<file path="src/rtl/cam_mux_pkg.sv">
// Shared helpers and defaults for the CAM datapath selector blocks.
package cam_mux_pkg;

    // Leaf mux width used when the instantiating block does not override it.
    localparam int DEFAULT_RADIX = 8;

    // Width of an index able to address n items, never below one bit so that
    // degenerate selects (n <= 2) still produce a legal vector.
    function automatic int clog2_min1(input int n);
        return (n <= 2) ? 1 : $clog2(n);
    endfunction

endpackage

</file>
<file path="src/rtl/pipelined_tree_mux_param_mux.sv">
// Combinational RADIX-to-1 selector, DATA_WIDTH bits per input.
// RADIX is expected to be a power of two so every sel code addresses an input.
module param_mux
    import cam_mux_pkg::*;
#(
    parameter  int RADIX      = DEFAULT_RADIX,
    parameter  int DATA_WIDTH = 1,
    localparam int SEL_W      = clog2_min1(RADIX)
) (
    input  logic [RADIX-1:0][DATA_WIDTH-1:0] data,
    input  logic [SEL_W-1:0]                 sel,
    output logic [DATA_WIDTH-1:0]            y
);

    generate
        if (RADIX == 1) begin : gPass
            // A single input needs no decode; the select code is don't-care.
            logic unusedSel;
            assign unusedSel = ^sel;
            assign y         = data[0];
        end else begin : gMux
            // Plain indexed pick of the addressed input.
            always_comb begin
                y = data[sel];
            end
        end
    endgenerate

endmodule

</file>
<file path="src/rtl/pipelined_tree_mux.sv">
// Two-stage pipelined N-to-1 selector for the CAM datapath.
// S1 registers every leaf mux result plus the group index and range error;
// S2 picks the group and registers the final lane with valid/ready flow control.
module pipelined_tree_mux
    import cam_mux_pkg::*;
#(
    parameter  int NUM_INPUTS = 32,
    parameter  int DATA_WIDTH = 1,
    parameter  int RADIX      = DEFAULT_RADIX,
    localparam int SEL_W      = clog2_min1(NUM_INPUTS)
) (
    input  logic                           clk,
    input  logic                           reset,
    input  logic                           in_valid,
    output logic                           in_ready,
    input  logic [NUM_INPUTS*DATA_WIDTH-1:0] in_data,
    input  logic [SEL_W-1:0]               in_sel,
    output logic                           out_valid,
    input  logic                           out_ready,
    output logic [DATA_WIDTH-1:0]          out_data,
    output logic                           out_err
);

    localparam int GROUPS     = NUM_INPUTS / RADIX;
    localparam int LEAF_SEL_W = $clog2(RADIX);
    localparam int GRP_SEL_W  = clog2_min1(GROUPS);
    // The root mux is sized up to a power of two; spare inputs read as zero.
    localparam int GRP_POW2   = 1 << $clog2(GROUPS);

    typedef struct packed {
        logic                 err;
        logic [GRP_SEL_W-1:0] grp;
    } s1Side_t;

    // vldPipe[1] = S1 occupied, vldPipe[2] = S2 occupied (drives out_valid).
    logic [2:1] vldPipe;
    logic       s1Ready;
    logic       s2Ready;

    logic [NUM_INPUTS-1:0][DATA_WIDTH-1:0] lanes;
    logic [GROUPS-1:0][DATA_WIDTH-1:0]     leafOut;
    logic [GROUPS-1:0][DATA_WIDTH-1:0]     leafQ;
    logic [GRP_POW2-1:0][DATA_WIDTH-1:0]   rootIn;
    logic [DATA_WIDTH-1:0]                 rootOut;

    logic                 selErr;
    logic [GRP_SEL_W-1:0] selGrp;
    s1Side_t              s1Side;

    assign lanes = in_data;

    // Ready chain looks only at pipeline occupancy and the consumer, never at
    // in_valid, so upstream can treat in_ready as a pure status signal.
    assign s2Ready   = !vldPipe[2] || out_ready;
    assign s1Ready   = !vldPipe[1] || s2Ready;
    assign in_ready  = s1Ready && !reset;
    assign out_valid = vldPipe[2];

    generate
        // Range error only exists when the lane count leaves unused sel codes.
        if (NUM_INPUTS == (1 << SEL_W)) begin : gNoErr
            assign selErr = 1'b0;
        end else begin : gErr
            assign selErr = (in_sel >= SEL_W'(NUM_INPUTS));
        end

        // With a single group the upper select bits do not exist.
        if (GROUPS > 1) begin : gGrp
            assign selGrp = GRP_SEL_W'(in_sel >> LEAF_SEL_W);
        end else begin : gOneGrp
            assign selGrp = '0;
        end

        // One leaf mux per group, all driven by the low select bits.
        for (genvar g = 0; g < GROUPS; g++) begin : gLeaf
            param_mux #(
                .RADIX      (RADIX),
                .DATA_WIDTH (DATA_WIDTH)
            ) uLeaf (
                .data (lanes[g*RADIX +: RADIX]),
                .sel  (in_sel[LEAF_SEL_W-1:0]),
                .y    (leafOut[g])
            );
        end

        // Pad the registered leaf results out to the root mux width.
        for (genvar g = 0; g < GRP_POW2; g++) begin : gRootIn
            if (g < GROUPS) begin : gUsed
                assign rootIn[g] = leafQ[g];
            end else begin : gPad
                assign rootIn[g] = '0;
            end
        end
    endgenerate

    param_mux #(
        .RADIX      (GRP_POW2),
        .DATA_WIDTH (DATA_WIDTH)
    ) uRoot (
        .data (rootIn),
        .sel  (s1Side.grp),
        .y    (rootOut)
    );

    // S1: capture leaf results and sideband when a beat is accepted; hold while S2 is blocked.
    always_ff @(posedge clk) begin
        if (reset) begin
            vldPipe[1] <= 1'b0;
            leafQ      <= '0;
            s1Side     <= '0;
        end else if (s1Ready) begin
            vldPipe[1] <= in_valid;
            if (in_valid) begin
                leafQ  <= leafOut;
                s1Side <= '{err: selErr, grp: selGrp};
            end
        end
    end

    // S2: pick the group result, zero it on range error, hold it while the consumer stalls.
    always_ff @(posedge clk) begin
        if (reset) begin
            vldPipe[2] <= 1'b0;
            out_data   <= '0;
            out_err    <= 1'b0;
        end else if (s2Ready) begin
            vldPipe[2] <= vldPipe[1];
            if (vldPipe[1]) begin
                out_data <= s1Side.err ? '0 : rootOut;
                out_err  <= s1Side.err;
            end
        end
    end

endmodule

</file>
<file path="config.mk">
export PLATFORM = asap7
export DESIGN_NAME = pipelined_tree_mux
export DESIGN_NICKNAME = d
export VERILOG_FILES = /design/src/rtl/cam_mux_pkg.sv /design/src/rtl/pipelined_tree_mux_param_mux.sv /design/src/rtl/pipelined_tree_mux.sv
export SDC_FILE = /design/constraint.sdc
export NUM_CORES = 1
export LEC_CHECK = 0
export BUFFER_PORTS_ARGS = -buffer_cell BUFx2_ASAP7_75t_R
export CAP_MARGIN = 40
export CORE_MARGIN = 0.75
export CORE_UTILIZATION = 45
export CORNER = TC
export CTS_CLUSTER_DIAMETER = 40
export DETAILED_ROUTE_END_ITERATION = 7
export GPL_ROUTABILITY_DRIVEN = 0
export PLACE_DENSITY = 0.79
export SKIP_LAST_GASP = 1
export SYNTH_ARGS = -nofsm -noshare
export SYNTH_HDL_FRONTEND = slang
export SYNTH_SLANG_ARGS = --single-unit
</file>
<file path="constraint.sdc">
# times in ps, capacitances in fF
create_clock -name clk -period 285 [get_ports clk]
set_input_delay 28.5 -clock clk [delete_from_list [all_inputs] [get_ports clk]]
set_output_delay 28.5 -clock clk [all_outputs]
set_load 1 [all_outputs]
</file>
<file path="asap7_excerpts/config.mk">
# From asap7/config.mk (excerpt)
# A value set with ?= is a default, which the design's own settings replace.
export DONT_USE_CELLS          = *x1p*_ASAP7* *xp*_ASAP7*
export DONT_USE_CELLS          += SDF* ICG*
export PLACE_DENSITY ?= 0.60
export MIN_ROUTING_LAYER       ?= M2
export MIN_CLK_ROUTING_LAYER   ?= M4
export MAX_ROUTING_LAYER       ?= M7
</file>
<file path="asap7_excerpts/tech.lef">
# From asap7/lef/asap7_tech_1x_201209.lef (excerpt)
LAYER M1
  TYPE ROUTING ;
  DIRECTION VERTICAL ;
  PITCH 0.036 ;
  WIDTH 0.018 ;
END M1
LAYER M2
  TYPE ROUTING ;
  DIRECTION HORIZONTAL ;
  WIDTH 0.018 ;
  PITCH 0.045 0.036 ;
END M2
LAYER M3
  TYPE ROUTING ;
  DIRECTION VERTICAL ;
  PITCH 0.036 ;
  WIDTH 0.018 ;
END M3
LAYER M4
  TYPE ROUTING ;
  DIRECTION HORIZONTAL ;
  PITCH 0.048 ;
  WIDTH 0.024 ;
END M4
LAYER M5
  TYPE ROUTING ;
  DIRECTION VERTICAL ;
  PITCH 0.048 ;
  WIDTH 0.024 ;
END M5
LAYER M6
  TYPE ROUTING ;
  DIRECTION HORIZONTAL ;
  PITCH 0.064 ;
  WIDTH 0.032 ;
END M6
LAYER M7
  TYPE ROUTING ;
  DIRECTION VERTICAL ;
  PITCH 0.064 ;
  WIDTH 0.032 ;
  TYPE ROUTING ;
  DIRECTION VERTICAL ;
END M7
# From asap7/lef/asap7sc7p5t_28_R_1x_220121a.lef (excerpt)
SITE asap7sc7p5t
  CLASS CORE ;
  SIZE 0.054 BY 0.270 ;
END asap7sc7p5t
</file>
<file path="asap7_excerpts/setRC.tcl">
# From asap7/setRC.tcl (excerpt)
# Resistance in kohm and capacitance in fF, per um of wire. Final timing uses extracted values instead.
set_layer_rc -layer M2 -resistance 4.62311E-02 -capacitance 1.84542E-01
set_layer_rc -layer M3 -resistance 3.63251E-02 -capacitance 1.53955E-01
set_layer_rc -layer M4 -resistance 2.03083E-02 -capacitance 1.89434E-01
set_layer_rc -layer M5 -resistance 1.93005E-02 -capacitance 1.71593E-01
set_layer_rc -layer M6 -resistance 1.18619E-02 -capacitance 1.76146E-01
set_layer_rc -layer M7 -resistance 1.25311E-02 -capacitance 1.47030E-01
set_wire_rc -signal -resistance 3.23151E-02 -capacitance 1.73323E-01
set_wire_rc -clock -resistance 5.13971E-02 -capacitance 1.44549E-01
</file>
<file path="asap7_excerpts/cells.lib">
/* An excerpt, not the whole library; the values are those that the flow read. Cells: for some kinds
   of gate, the type with the most total area after synthesis of run 1. It also covers part of the
   worst setup path after layout of run 1. Some of that path's arcs have their delay table, in full.
   Further tables are examples, with their first few index points only. Units and nominal
   conditions, the same in each file, are given once. Other cells, attributes and tables are
   omitted. */
/* asap7/lib/NLDM/asap7sc7p5t_INVBUF_RVT_TT_nldm_220122.lib.gz */
library (asap7sc7p5t_INVBUF_RVT_TT_nldm_211120) {
  delay_model : table_lookup;
  capacitive_load_unit (1,ff);
  leakage_power_unit : "1pW";
  time_unit : "1ps";
  voltage_unit : "1V";
  input_threshold_pct_fall : 50;
  input_threshold_pct_rise : 50;
  nom_temperature : 25;
  nom_voltage : 0.7;
  output_threshold_pct_fall : 50;
  output_threshold_pct_rise : 50;
  slew_lower_threshold_pct_fall : 10;
  slew_lower_threshold_pct_rise : 10;
  slew_upper_threshold_pct_fall : 90;
  slew_upper_threshold_pct_rise : 90;
  operating_conditions (PVT_0P7V_25C) {
    process : 1;
    temperature : 25;
    voltage : 0.7;
  }
  cell (INVx1_ASAP7_75t_R) {
    area : 0.04374;
    leakage_power () {
      value : 51.1588;
    }
    pin (Y) {
      direction : output;
      function : "!A";
      max_capacitance : 46.08;
    }
    pin (A) {
      direction : input;
      capacitance : 0.619928;
    }
  }
}
/* asap7/lib/NLDM/asap7sc7p5t_OA_RVT_TT_nldm_211120.lib.gz */
library (asap7sc7p5t_OA_RVT_TT_nldm_211120) {
  power_lut_template (power_template_7x7_x1) {
    variable_1 : input_transition_time;
    variable_2 : total_output_net_capacitance;
  }
  cell (OA211x2_ASAP7_75t_R) {
    area : 0.11664;
    leakage_power () {
      value : 158.446;
    }
    pin (Y) {
      direction : output;
      function : "(A1 * B * C) + (A2 * B * C)";
      max_capacitance : 92.16;
      internal_power () {
        related_pin : "C";
        when : "(!A1 * A2 * B)";
        rise_power (power_template_7x7_x1) {
          index_1 ("5, 10");
          index_2 ("1.44, 2.88");
          values ( \
            "0.182451, 0.188444", \
            "0.18054, 0.186668" \
          );
        }
      }
    }
    pin (A1) {
      direction : input;
      capacitance : 0.488092;
    }
    pin (A2) {
      direction : input;
      capacitance : 0.516908;
    }
    pin (B) {
      direction : input;
      capacitance : 0.393812;
    }
    pin (C) {
      direction : input;
      capacitance : 0.404454;
    }
  }
}
/* asap7/lib/NLDM/asap7sc7p5t_SEQ_RVT_TT_nldm_220123.lib */
library (asap7sc7p5t_SEQ_RVT_TT_nldm_220123) {
  power_lut_template (passive_power_template_7x1) {
    variable_1 : input_transition_time;
  }
  cell (DFFHQNx1_ASAP7_75t_R) {
    area : 0.2916;
    leakage_power () {
      value : 229.737;
    }
    pin (QN) {
      direction : output;
      function : "IQN";
      max_capacitance : 46.08;
    }
    pin (CLK) {
      direction : input;
      capacitance : 0.474736;
      internal_power () {
        when : "(!D * !QN)";
        fall_power (passive_power_template_7x1) {
          index_1 ("5, 10");
          values ( \
            "0.573837, 0.570405" \
          );
        }
      }
    }
    pin (D) {
      direction : input;
      capacitance : 0.558822;
    }
    ff (IQN,IQNN) {
      clocked_on : "CLK";
      next_state : "!D";
    }
  }
}
/* asap7/lib/NLDM/asap7sc7p5t_SIMPLE_RVT_TT_nldm_211120.lib.gz */
library (asap7sc7p5t_SIMPLE_RVT_TT_nldm_211120) {
  lu_table_template (delay_template_7x7_x1) {
    variable_1 : input_net_transition;
    variable_2 : total_output_net_capacitance;
  }
  cell (AND2x2_ASAP7_75t_R) {
    area : 0.08748;
    pin (Y) {
      direction : output;
      function : "(A * B)";
      max_capacitance : 92.16;
      timing () {
        related_pin : "B";
        timing_sense : positive_unate;
        timing_type : combinational;
        cell_fall (delay_template_7x7_x1) {
          index_1 ("5, 10, 20, 40, 80, 160, 320");
          index_2 ("1.44, 2.88, 5.76, 11.52, 23.04, 46.08, 92.16");
          values ( \
            "19.0076, 22.1021, 27.4, 37.0981, 55.9564, 93.4625, 168.359", \
            "20.6979, 23.8095, 29.1045, 38.8141, 57.6798, 95.1968, 170.106", \
            "24.3725, 27.4639, 32.7735, 42.4365, 61.305, 98.8263, 173.737", \
            "30.8326, 34.0313, 39.3245, 49.0644, 67.8802, 105.382, 180.273", \
            "39.9316, 43.3393, 48.9381, 58.8166, 77.7734, 115.191, 190.062", \
            "52.7046, 56.5145, 62.5248, 72.6568, 91.5942, 129.17, 203.843", \
            "70.514, 74.9035, 81.5415, 92.181, 111.274, 148.692, 223.792" \
          );
        }
      }
    }
    pin (A) {
      direction : input;
      capacitance : 0.483326;
    }
    pin (B) {
      direction : input;
      capacitance : 0.526322;
    }
  }
  cell (NAND2x1_ASAP7_75t_R) {
    area : 0.08748;
    leakage_power () {
      value : 91.2355;
    }
    pin (Y) {
      direction : output;
      function : "(!A) + (!B)";
      max_capacitance : 46.08;
    }
    pin (A) {
      direction : input;
      capacitance : 0.990183;
    }
    pin (B) {
      direction : input;
      capacitance : 0.990331;
    }
  }
  cell (NOR2x1_ASAP7_75t_R) {
    area : 0.08748;
    leakage_power () {
      value : 82.0628;
    }
    pin (Y) {
      direction : output;
      function : "(!A * !B)";
      max_capacitance : 46.08;
    }
    pin (A) {
      direction : input;
      capacitance : 1.00136;
    }
    pin (B) {
      direction : input;
      capacitance : 1.01718;
    }
  }
  cell (OR3x2_ASAP7_75t_R) {
    area : 0.10206;
    pin (Y) {
      direction : output;
      function : "(A) + (B) + (C)";
      max_capacitance : 92.16;
      timing () {
        related_pin : "A";
        timing_sense : positive_unate;
        timing_type : combinational;
        cell_fall (delay_template_7x7_x1) {
          index_1 ("5, 10, 20, 40, 80, 160, 320");
          index_2 ("1.44, 2.88, 5.76, 11.52, 23.04, 46.08, 92.16");
          values ( \
            "32.7039, 36.8597, 43.4766, 54.4898, 74.2525, 112.086, 187.126", \
            "33.7631, 37.9103, 44.5326, 55.5677, 75.3461, 113.181, 188.191", \
            "36.3587, 40.5017, 47.1283, 58.1856, 77.9579, 115.821, 190.845", \
            "42.4764, 46.6006, 53.2146, 64.2504, 84.0302, 121.874, 196.896", \
            "52.5045, 56.7362, 63.5344, 74.794, 94.5942, 132.389, 207.349", \
            "66.9713, 71.4375, 78.422, 89.8172, 109.93, 147.933, 222.669", \
            "87.2224, 92.1889, 99.6189, 111.441, 131.646, 169.746, 245.161" \
          );
        }
      }
    }
    pin (A) {
      direction : input;
      capacitance : 0.59146;
    }
    pin (B) {
      direction : input;
      capacitance : 0.551112;
    }
    pin (C) {
      direction : input;
      capacitance : 0.58047;
    }
  }
}
</file>
; Word level (Yosys, flattened, before mapping)
; Index checks and enable logic that the tools add are counted.
[totals]
inputBits = 41
regBits = 9
out_inout_bits = 4
elab_cells = 28
[op_classes]
order_cmp = 2
n_mux = 10
reduce_logical = 8
[op_table]
columns = op, n
row1 = $bmux W1 S3, 4
row2 = $mux W1, 5
row3 = $lt A3 B4 Y1 const B, 1
row4 = $reduce_and A2 Y1, 2
row5 = $logic_not A1 Y1, 3
row6 = $lt A2 B3 Y1 const B, 1
row7 = $bmux W1 S2, 1
row8 = $logic_or A1 B1 Y1, 2
row9 = $logic_and A1 B1 Y1, 1

; Longest topological paths before layout
; Gate-level depths: netlist of run 1.
[depth]
word_depth = 4
mapped_depth = 5
depth_no_buf = 4

; Cells and area by module
; From an unflattened synthesis of run 1, not the netlist that was laid out.
[unflattened]
cells_unflattened = 124
hier_area_um2 = 12.655
[by_module_without_submodules]
columns = mod, seq_area_each_um2, cells_each, instances, area_each_um2
row1 = param_mux at gLeaf[0].uLeaf ..., 0.000, 18, 4, 1.545
row2 = pipelined_tree_mux, 2.624, 44, 1, 5.788
row3 = param_mux at uRoot, 0.000, 8, 1, 0.685

; Worst setup path after synthesis of run 1
; No wires, ideal clock.
[synth_timing]
path_type = reg-to-reg
startpoint = register vldPipe[1] (netlist name)
endpoint = register leafQ[2] (netlist name)
path_buffers = 0
required_ps = 264.7
setup_ps = 20.3
synth_period_minus_slack_ps = 197.2
stages_incl_launch_ff = 5
t_arrival_ps = 176.9
path_slack_ps = 87.8
cell_sequence = DFFHQNx1 OR3x2 NAND2x2 AND2x2 AO32x2
[synth_via]
elab_chain_cells = 3
[synth_lines]
columns = item, line_no
row1 = start: declaration, pipelined_tree_mux.sv:36  ; logic [2:1] vldPipe;
row2 = $logic_not A1 Y1, pipelined_tree_mux.sv:55  ; assign s1Ready = !vldPipe[1] || s2Ready;
row3 = $logic_or A1 B1 Y1, pipelined_tree_mux.sv:55
row4 = $reduce_and A2 Y1 (no source line), --
row5 = end signal: assignment, pipelined_tree_mux.sv:114  ; leafQ <= leafOut;
row6 = end: declaration, pipelined_tree_mux.sv:42  ; logic [GROUPS-1:0][DATA_WIDTH-1:0] leafQ;
; No other way between the ends.
; A chain may end at the register's enable or synchronous reset.

; Worst setup path in the final report of run 1
[layout_timing]
startpoint = register vldPipe[1] (netlist name)
endpoint = output port in_ready
[layout_via]
elab_chain_cells = 3
[layout_lines]
columns = item, line_no
row1 = $logic_not A1 Y1, pipelined_tree_mux.sv:55
row2 = $logic_or A1 B1 Y1, pipelined_tree_mux.sv:55
row3 = $logic_and A1 B1 Y1, pipelined_tree_mux.sv:56  ; assign in_ready = s1Ready && !reset;
row4 = end: declaration, pipelined_tree_mux.sv:15  ; output logic in_ready,
; No other way between the ends.

; Cells and area after synthesis of run 1, for the excerpt's cell types
[synth_cells_by_type]
columns = lib_cell, n, area_um2
row1 = DFFHQNx1, 9, 2.624
row2 = OA211x2, 12, 1.400
row3 = INVx1, 26, 1.137
row4 = NOR2x1, 13, 1.137
row5 = NAND2x1, 11, 0.962
row6 = AND2x2, 4, 0.350
row7 = OR3x2, 1, 0.102
row8 = other types (13), 32, 3.470
row9 = all cells, 108, 11.183

; Cell delays on the worst setup path of the routed design of run 1
; Extracted parasitics: loads include the wires, and delays are computed at the effective capacitance, not at the whole load.
[layout_path_start]
path_type = reg-to-output
launch_clk_at_ps = 38.5
[layout_path_arcs]
columns = lib_cell, pins, edges, wire_delay_in_ps, input_transition_ps, output_load_fF, arc_delay_ps
row1 = DFFHQNx1, CLK->QN, rise->fall, 0.0, 17.7, 3.03, 63.8
row2 = OR3x2, A->Y, fall->fall, 0.2, 36.3, 5.10, 50.4
row3 = AND2x2, B->Y, fall->fall, 0.3, 28.3, 0.57, 25.1
row4 = BUFx2, A->Y, fall->fall, 0.0, 7.8, 1.09, 18.6
[layout_capture]
t_arrival_ps = 196.9
required_ps = 256.5
path_slack_ps = 59.6

==> impl_metrics.yaml, run 1 <==
outcome:
  status: "completed"
critical_path:
  cp.arrival_ps: 197
  crit_required_ps: 257
  cp_max_fo: 5
  critPathCaptureType: "output port"
  cp-start-kind: "register"
  critPathKind: "register to output port"
timing:
  fin_skew_ps: 2.05
  worst_hold_slack_ps: 16.5
  finalSetupViolCount: 0
  tns_ps: 0
  max_freq_mhz: 4440
  timing.final.hold_violations: 0
  fin_crit_ps: 225
  finalMaxSlewViolations: 0
  tightestPinTransition_ps: 127
  rsz0062_at_grt: "no"
  fin_crit_sh_pct: 79.1
  relSlewSlack_pct: 60.4
die:
  ios: 45
  core_area_um2: 24.1
  die_height_um: 6.49
  rows: 18
  die_area_um2: 42.1
  fp.dieW_um: 6.49
  initial_core_util_pct: 46.3
clock_tree:
  numCtsBuffers: 3
  cts_tree: "done"
  clk_pin_slew_ps: 18
  cts_buffer_depth: 2
  clk_latency_ps: 39
  cts_htree_levels: 1
  cts-root-buf: "BUFx2"
  cts.sinks: 9
  cts_setup_buffers: 0
pwr:
  clkPwrFrac_pct: 25.6
  swShare_pct: 29.4
  p_leak_nw: 11.6
  seqPwrFrac_pct: 40.5
  pwr-share-comb_pct: 33.9
  power.internal_w: 0.0000751
  p_per_area_mw_per_mm2: 6980
  irDropWorstVdd_mv: 2.71
  power_switching_w: 0.0000312
logic_synthesis:
  synth.largest_area_cell: "DFFHQNx1"
  synth-async-reset-ratio_pct: 0
  ys_seq_area_share_pct: 23.5
  ys_seq_elements: 9
  yosys_warnings: 1
  netlist_area_um2: 11.2
  synthCells: 108
  ys_types: 20
  synth_flop_cell: "DFFHQNx1"
  synth_most_common_cell: "INVx1"
  avgSynthCellArea_um2: 0.104
  syn_nets: 149
  synthTopCellsByArea: "DFFHQNx1, OA211x2, INVx1"
  synth_top_area_share_pct: 23.5
  synthTopCellsByCount: "INVx1, NOR2x1, OA211x2"
detailed_routing:
  routedWlPerCell_um: 1.16
  wl_m3_um: 105
  drtIter0Drc: 16
  vias: 973
  drc: 0
  drt-total-wl_um: 219
  m4WireLength_um: 20
  drt-m2-wl_um: 76
  via_per_inst: 5.18
  firstDrtPassIters: 3
  ant_nets: 0
job:
  drv_cap: 0
layout:
  nNetsFinal: 194
  layout-drive-gt1-share_pct: 46.7
  diodes: 0
  finalNonFillerCells: 188
  area_growth_pct: 36.1
grt:
  grt_pass1_wl_um: 373
  grt_overflow_total: 0
  first_global_vias: 1062
  track_usage_pct: 6.89
  grt_max_degree: 33
place:
  port_buffers: 43
  place_hpwl_um: 194
  place_inst: 183
hold_path:
  hp-class: "primary input to register"
## worst max-delay path: stages, from the launching register on
cell	delay, ps
DFFHQNx1	64
OR3x2	50
AND2x2	25
BUFx2	19
## registers in the layout (all words and copies together), names as in the netlist
register   count
leafQ          4
out_data       1
out_valid      1
s1Side         2
vldPipe        1
## cell type report
type	count	area, um2
Fill cell	168	8.92
Multi-Input combinational cell	68	6.87
Timing Repair Buffer	44	3.21
Sequential cell	9	2.62
Inverter	26	1.14
Tap cell	36	1.05
Clock buffer	4	0.292
Tie cell	1	0.0437
## per-stage QoR
step / utilization [%] / total power (W) / worst slack (ps) / cell area, um2
2_1_floorplan: - / 0.0000681 / 87.8 / 11.2
3_3_place_gp: 61.5 / 0.0000796 / 72.2 / 14.9
3_5_place_dp: 61.5 / 0.0000802 / 67.9 / 14.9
4_1_cts: 62.7 / 0.000107 / 58.2 / 15.1
5_1_grt: 63.0 / 0.000111 / 50.5 / 15.2
6_report: 63.0 / 0.000106 / 59.6 / 15.2
## cells by family (layout without fill, tap and decap cells)
family / count (synthesis) / in the layout / synth area share [%]
buf+inv: 30 / 74 / 14.7
flops: 9 / 9 / 23.5
simple gates: 33 / 33 / 26.6
other cells: 1 / 1 / 0.391
compound gates: 35 / 35 / 34.8
## placed cells by master (no fill, tap or decap)
cell type,instances
INVx1,26
DFFHQNx1,9
AO21x1,9
TIELOx1,1
BUFx2,48
NAND2x2,1
NOR2x1,13
AO32x2,4
AND3x1,2
OAI21x1,1
AOI22x1,1
OR4x1,1
OA21x2,1
OA211x2,12
OR3x2,1
AND2x2,4
AOI21x1,7
NAND2x1,11
## worst paths after layout
path / start / end / slack [ps] / cells past startpoint
max: vldPipe[1]$_SDFFE_PP0P_ / in_ready / 60 / 3
min: reset / vldPipe[1]$_SDFFE_PP0P_ / 16 / 3
max reg2reg: vldPipe[1]$_SDFFE_PP0P_ / leafQ[3]$_SDFFE_PP0P_ / 82 / 4
min reg2reg: out_data$_SDFFE_PP0P_ / out_data$_SDFFE_PP0P_ / 66 / 2
## power groups by stage
stage / Combinational, W / Clock [W] / Sequential, W
2_1_floorplan: 0.0000240 / 0 / 0.0000441
3_3_place_gp: 0.0000353 / 0 / 0.0000443
3_5_place_dp: 0.0000359 / 0 / 0.0000443
4_1_cts: 0.0000360 / 0.0000275 / 0.0000431
5_1_grt: 0.0000382 / 0.0000296 / 0.0000432
6_report: 0.0000360 / 0.0000272 / 0.0000431
## repair_timing
| item | 4_1_cts | 5_1_grt |
|---|---|---|
| hold buffers | 0 | 1 |
| gates resized for setup | 0 | 0 |
| hold endpoints to repair | 0 | 1 |
## layer usage
metal	share of wire, %	GRT usage (%)
M4	9.1	3.02
M2	35	12.3
M6	0	0
M3	48	14.5
M7	0	0
M5	7.3	3.97
Note: power is estimated with default switching activity, not from simulation.
==> run 2, diff against run 1 <==
--- a/config.mk
+++ b/config.mk
@@ -8,12 +8,12 @@
 export BUFFER_PORTS_ARGS = -buffer_cell BUFx2_ASAP7_75t_R
 export CAP_MARGIN = 40
 export CORE_MARGIN = 0.75
-export CORE_UTILIZATION = 45
+export CORE_UTILIZATION = 42
 export CORNER = TC
 export CTS_CLUSTER_DIAMETER = 40
 export DETAILED_ROUTE_END_ITERATION = 7
 export GPL_ROUTABILITY_DRIVEN = 0
-export PLACE_DENSITY = 0.79
+export PLACE_DENSITY = 0.77
 export SKIP_LAST_GASP = 1
 export SYNTH_ARGS = -nofsm -noshare
 export SYNTH_HDL_FRONTEND = slang
==> constraint.sdc (replaced) <==
# times in ps, capacitances in fF
create_clock -name clk -period 200 [get_ports clk]
set_input_delay 20 -clock clk [delete_from_list [all_inputs] [get_ports clk]]
set_output_delay 20 -clock clk [all_outputs]
set_load 1 [all_outputs]
==> run 2 against run 1 <==
Effect of this change:
- clock power rose by 41%
- flip-flop and latch count unchanged
- count of clock-buffer cells in the layout stayed put
- critical path type unchanged
- the run now ends with negative setup slack unresolved
- highest routed layer unchanged
==> impl_metrics.yaml, run 2 (synthesized netlist as in run 1, its figures left out) <==
critical_path:
  cp-start-kind: "register"
  crit_path_start: "out_valid$_SDFFE_PP0P_"
  cp_max_fo: 2
  slowest_delay_ps: 54
  crit_path_frequent_cell: "BUFx6f"
  crit_required_ps: 180
  cp_top_family: "simple AND/OR/NAND/NOR gates"
  reg2reg_to: "leafQ[1]$_SDFFE_PP0P_"
  cp.arrival_ps: 186
  r2r_cells: 5
  critPathKind: "register to output port"
  r2r_slack_ps: 1
  r2r-start: "out_valid$_SDFFE_PP0P_"
  critPathCaptureType: "output port"
  path_buf_inv: 2
  cp_cell_sequence: "OR3x2, BUFx6f, AND2x4, BUFx6f"
  slowest_stage: "DFFHQNx1"
job:
  drv_cap: 0
detailed_routing:
  drt-total-wl_um: 219
  vias: 1037
  drtIter0Drc: 21
  via_per_inst: 5.29
  ant_nets: 0
  drc: 0
  firstDrtPassIters: 2
  routedWlPerCell_um: 1.12
layout:
  reg_top3: "leafQ x4, s1Side x2"
  area_growth_pct: 45.2
  regMostFlops: "leafQ"
  largest_register_ffs: 4
  fill_cells: 137
  diodes: 0
  layout-drive-gt1-share_pct: 50.0
  final_util_pct: 65.1
  most-common-layout-cells: "BUFx2, INVx1, NOR2x1"
  nNetsFinal: 202
  mostFrequentLayoutCell: "BUFx2"
clock_tree:
  clk_pin_slew_ps: 18
  numCtsBuffers: 3
  clk_latency_ps: 38
  cts_tree: "done"
  cts_htree_levels: 1
  cts-root-buf: "BUFx2"
  cts.sinks: 9
  cts_buffer_depth: 2
hold_path:
  hold_depth: 3
  hp-start: "in_valid"
  hp-class: "primary input to register"
  holdPathEnd: "vldPipe[1]$_SDFFE_PP0P_"
grt:
  track_usage_pct: 6.68
  grt_overflow_total: 0
  grt_max_degree: 16
  grt_pass1_wl_um: 382
  first_global_vias: 1061
pwr:
  power_switching_w: 0.0000447
  seqPwrFrac_pct: 39.3
  p_leak_nw: 13.5
  irDropWorstVdd_mv: 5.52
  power_w: 0.000155
  pwr-share-comb_pct: 36.1
  clkPwrFrac_pct: 24.7
  swShare_pct: 28.8
  power.internal_w: 0.000111
  p_per_area_mw_per_mm2: 9570
timing:
  fin_crit_ps: 206
  worst_hold_slack_ps: 8.20
  fin_skew_ps: 2.10
  relSlewSlack_pct: 83.0
  fin_crit_sh_pct: 103
  timing.final.hold_violations: 0
  rsz0062_at_grt: "yes"
  finalWorstSetupSlack_ps: -5.81
  finalSetupViolCount: 1
  max_freq_mhz: 4860
  tightestPinTransition_ps: 54.3
  finalMaxSlewViolations: 0
die:
  die_area_um2: 44.4
  initial_core_util_pct: 44.9
  ios: 45
  rows: 18
  fp.dieW_um: 6.66
  core_area_um2: 24.9
  die_height_um: 6.66
outcome:
  violations: "negative setup slack"
  status: "finished with violations"
place:
  dp_slack_ps: 15.4
  place_hpwl_um: 198
  port_buffers: 43
## run 2: cell types whose count changed in the layout (fill, tap and decap cells not counted)
cell	change
BUFx6f	+4
AND2x4	+1
BUFx2	-1
AND3x1	-1
AND3x2	+1
AND2x2	-1
BUFx3	+5
## run 2: how the worst max path moves through the flow
stage / cells after the start / end
after CTS: 4 / in_ready
after floorplan: 4 / leafQ[2]$_SDFFE_PP0P_
after global routing: 4 / in_ready
after global placement: 4 / leafQ[1]$_SDFFE_PP0P_
after detailed placement: 4 / leafQ[1]$_SDFFE_PP0P_
final: 4 / in_ready
## run 2: what timing repair did
action | in CTS | in global routing
setup buffers | 2 | 1
endpoints found under the setup margin | 1 | 5
endpoints found under the hold margin | 1 | 0
pin swaps | 1 | 1
gates resized for setup | 4 | 1
hold buffers | 1 | 0
## run 2: layout make-up
class	instances	area, um2	share of cell area [%]
Tap cell	36	1.05	6.46
Inverter	26	1.14	7.00
Multi-Input combinational cell	68	6.94	42.7
Tie cell	1	0.0437	0.269
Clock buffer	4	0.292	1.80
Timing Repair Buffer	52	4.16	25.6
Sequential cell	9	2.62	16.2
## run 2: layer usage
metal	GRT usage (%)	wire length [um]
M7	0	0
M6	0	0
M5	2.23	8
M4	4.40	31
M3	14.1	100
M2	11.9	78
## run 2: worst min-delay path, cell delays in order
cell and delay (ps):
BUFx2 20, INVx1 11, AOI21x1 10
## run 2: per-stage QoR
step / std cells / setup TNS (ps) / instance area (um2)
finish: 196 / -5.81 / 16.2
global route: 196 / -23.4 / 16.2
CTS: 195 / -6.02 / 16.1
detailed placement: 188 / 0 / 15.4
global placement: 188 / 0 / 15.4
floorplan: 108 / 0 / 11.2
## run 2: power by group through the flow
stage	logic [W]	registers, W	clock network (W)
finish	0.0000560	0.0000611	0.0000383
global route	0.0000595	0.0000613	0.0000405
CTS	0.0000558	0.0000611	0.0000384
detailed placement	0.0000542	0.0000628	0
global placement	0.0000536	0.0000627	0
floorplan	0.0000342	0.0000628	0
==> run 3, diff against run 2 <==
--- a/config.mk
+++ b/config.mk
@@ -14,6 +14,7 @@
 export DETAILED_ROUTE_END_ITERATION = 7
 export GPL_ROUTABILITY_DRIVEN = 0
 export PLACE_DENSITY = 0.77
+export REMOVE_ABC_BUFFERS = 1
 export SKIP_LAST_GASP = 1
 export SYNTH_ARGS = -nofsm -noshare
 export SYNTH_HDL_FRONTEND = slang
==> constraint.sdc (replaced) <==
# times in ps, capacitances in fF
create_clock -name clk -period 200 [get_ports clk]
set_input_delay 40 -clock clk [delete_from_list [all_inputs] [get_ports clk]]
set_output_delay 40 -clock clk [all_outputs]
set_load 1 [all_outputs]
==> run 3 against run 2 <==
Effect of this change:
- the run still ends with negative setup slack unresolved
- via count decreased by 0.29%
- clock power barely moved
- first-iteration DRC count is 4.8% lower
- register-to-register slack got worse by 2 ps
- worst setup slack lost 5.2 ps
- combinational power hardly changed
- highest routed layer unchanged
- total power hardly changed
- non-clock buffer count decreased by 1
- worst hold slack improved by 4.6 ps
- final area decreased by 1.4%
- wire length is 9.1% higher
- clock skew is 0.21 ps higher
==> impl_metrics.yaml, run 3 (synthesized netlist as in run 1, its figures left out) <==
detailed_routing:
  routedWlPerCell_um: 1.23
  drtIter0Drc: 20
  via_per_inst: 5.30
  drc: 0
  vias: 1034
  ant_nets: 0
  firstDrtPassIters: 3
  drt-total-wl_um: 239
layout:
  mostFrequentLayoutCell: "BUFx2"
  area_growth_pct: 43.2
  diodes: 0
  largest_register_ffs: 4
  reg_top3: "leafQ x4, s1Side x2"
  layout-drive-gt1-share_pct: 49.7
  finalNonFillerCells: 195
  most-common-layout-cells: "BUFx2, INVx1, NOR2x1"
  nNetsFinal: 201
  regMostFlops: "leafQ"
  final_util_pct: 64.2
clock_tree:
  cts_tree: "done"
  clk_latency_ps: 38
  holdBufCountCts: 0
  cts_htree_levels: 1
  numCtsBuffers: 3
  clk_pin_slew_ps: 18
  cts.sinks: 9
  cts_buffer_depth: 2
  cts-root-buf: "BUFx2"
grt:
  grt_pass1_wl_um: 426
  grtUsagem4_pct: 3.82
  use_m3_pct: 17.0
  busiest_layer: "M3"
  track_usage_pct: 7.56
  grt_max_degree: 15
  first_global_vias: 1180
  grt_overflow_total: 0
  use_m2_pct: 13.1
timing:
  finalWorstSetupSlack_ps: -11.0
  finalMaxSlewViolations: 0
  fin_crit_sh_pct: 105
  tightestPinTransition_ps: 54.0
  timing.final.hold_violations: 0
  rsz0062_at_grt: "yes"
  finalSetupViolCount: 2
  tns_ps: -12.2
  relSlewSlack_pct: 83.1
  fin_crit_ps: 211
  max_freq_mhz: 4740
  fin_skew_ps: 2.31
die:
  ios: 45
  initial_core_util_pct: 44.9
  core_area_um2: 24.9
  fp.dieW_um: 6.66
  rows: 18
  die_area_um2: 44.4
  die_height_um: 6.66
critical_path:
  cp_top_family: "simple AND/OR/NAND/NOR gates"
  cp-start-kind: "register"
  cp_max_fo: 2
  cp_cell_sequence: "OR3x2, AND2x2, BUFx3"
  slowest_stage: "DFFHQNx1"
  critPathCaptureType: "output port"
  critPathKind: "register to output port"
  cp.arrival_ps: 171
  path_buf_inv: 1
  crit_required_ps: 160
  slowest_delay_ps: 56
job:
  drv_cap: 0
outcome:
  status: "finished with violations"
  violations: "negative setup slack"
pwr:
  p_per_area_mw_per_mm2: 9710
  p_leak_nw: 12.9
  power_w: 0.000155
  irDropWorstVdd_mv: 4.81
place:
  dp_slack_ps: 1.44
  place_inst: 190
  place_hpwl_um: 221
  port_buffers: 43
hold_path:
  hp-class: "primary input to register"
-- run 3: cell type report --
type | instances | area [um2]
fillers | 161 | 8.92
multi-input cells | 68 | 6.87
repair buffers | 51 | 3.98
flip-flops and latches | 9 | 2.62
inverters | 26 | 1.15
well taps | 36 | 1.05
clock buffers | 4 | 0.292
tie cells | 1 | 0.0437
-- run 3: worst paths after layout --
check                         startpoint                       to  slack [ps]  cells past startpoint
setup / recovery  out_valid$_SDFFE_PP0P_                 in_ready         -11                      3
hold / removal                     reset  vldPipe[1]$_SDFFE_PP0P_          13                      2
setup reg to reg  out_valid$_SDFFE_PP0P_   s1Side[1]$_SDFFE_PP0P_          -1                      6
hold reg to reg    out_data$_SDFFE_PP0P_    out_data$_SDFFE_PP0P_          65                      2
-- run 3: metrics by stage --
| step | area [um2] | hold slack, ps |
|---|---|---|
| 2_1_floorplan | 10.7 | 34.7 |
| 3_3_place_gp | 15.6 | 56.0 |
| 3_5_place_dp | 15.6 | 56.5 |
| 4_1_cts | 16.1 | 12.4 |
| 5_1_grt | 16.0 | 11.8 |
| 6_report | 16.0 | 12.8 |
-- run 3: metal layers --
| layer | vias to the layer above | part of all wire (%) | routed length [um] |
|---|---|---|---|
| M1 | 454 | - | - |
| M2 | 503 | 32 | 77 |
| M3 | 55 | 53 | 127 |
| M4 | 22 | 8.4 | 20 |
| M5 | 0 | 5.4 | 13 |
| M6 | 0 | 0 | 0 |
| M7 | - | 0 | 0 |
-- run 3: timing repair --
item | in CTS | in global routing
setup buffers | 2 | 0
endpoints found under the hold margin | 0 | 0
gates resized for setup | 1 | 2
setup endpoints to repair | 1 | 6
pin swaps | 1 | 1
gates cloned | 0 | 0
-- run 3: report_power, final --
group | total [W] | switching [W] | internal (W)
Sequential | 0.0000611 | 0.00000280 | 0.0000583
Combinational | 0.0000562 | 0.0000242 | 0.0000319
Clock | 0.0000382 | 0.0000180 | 0.0000202
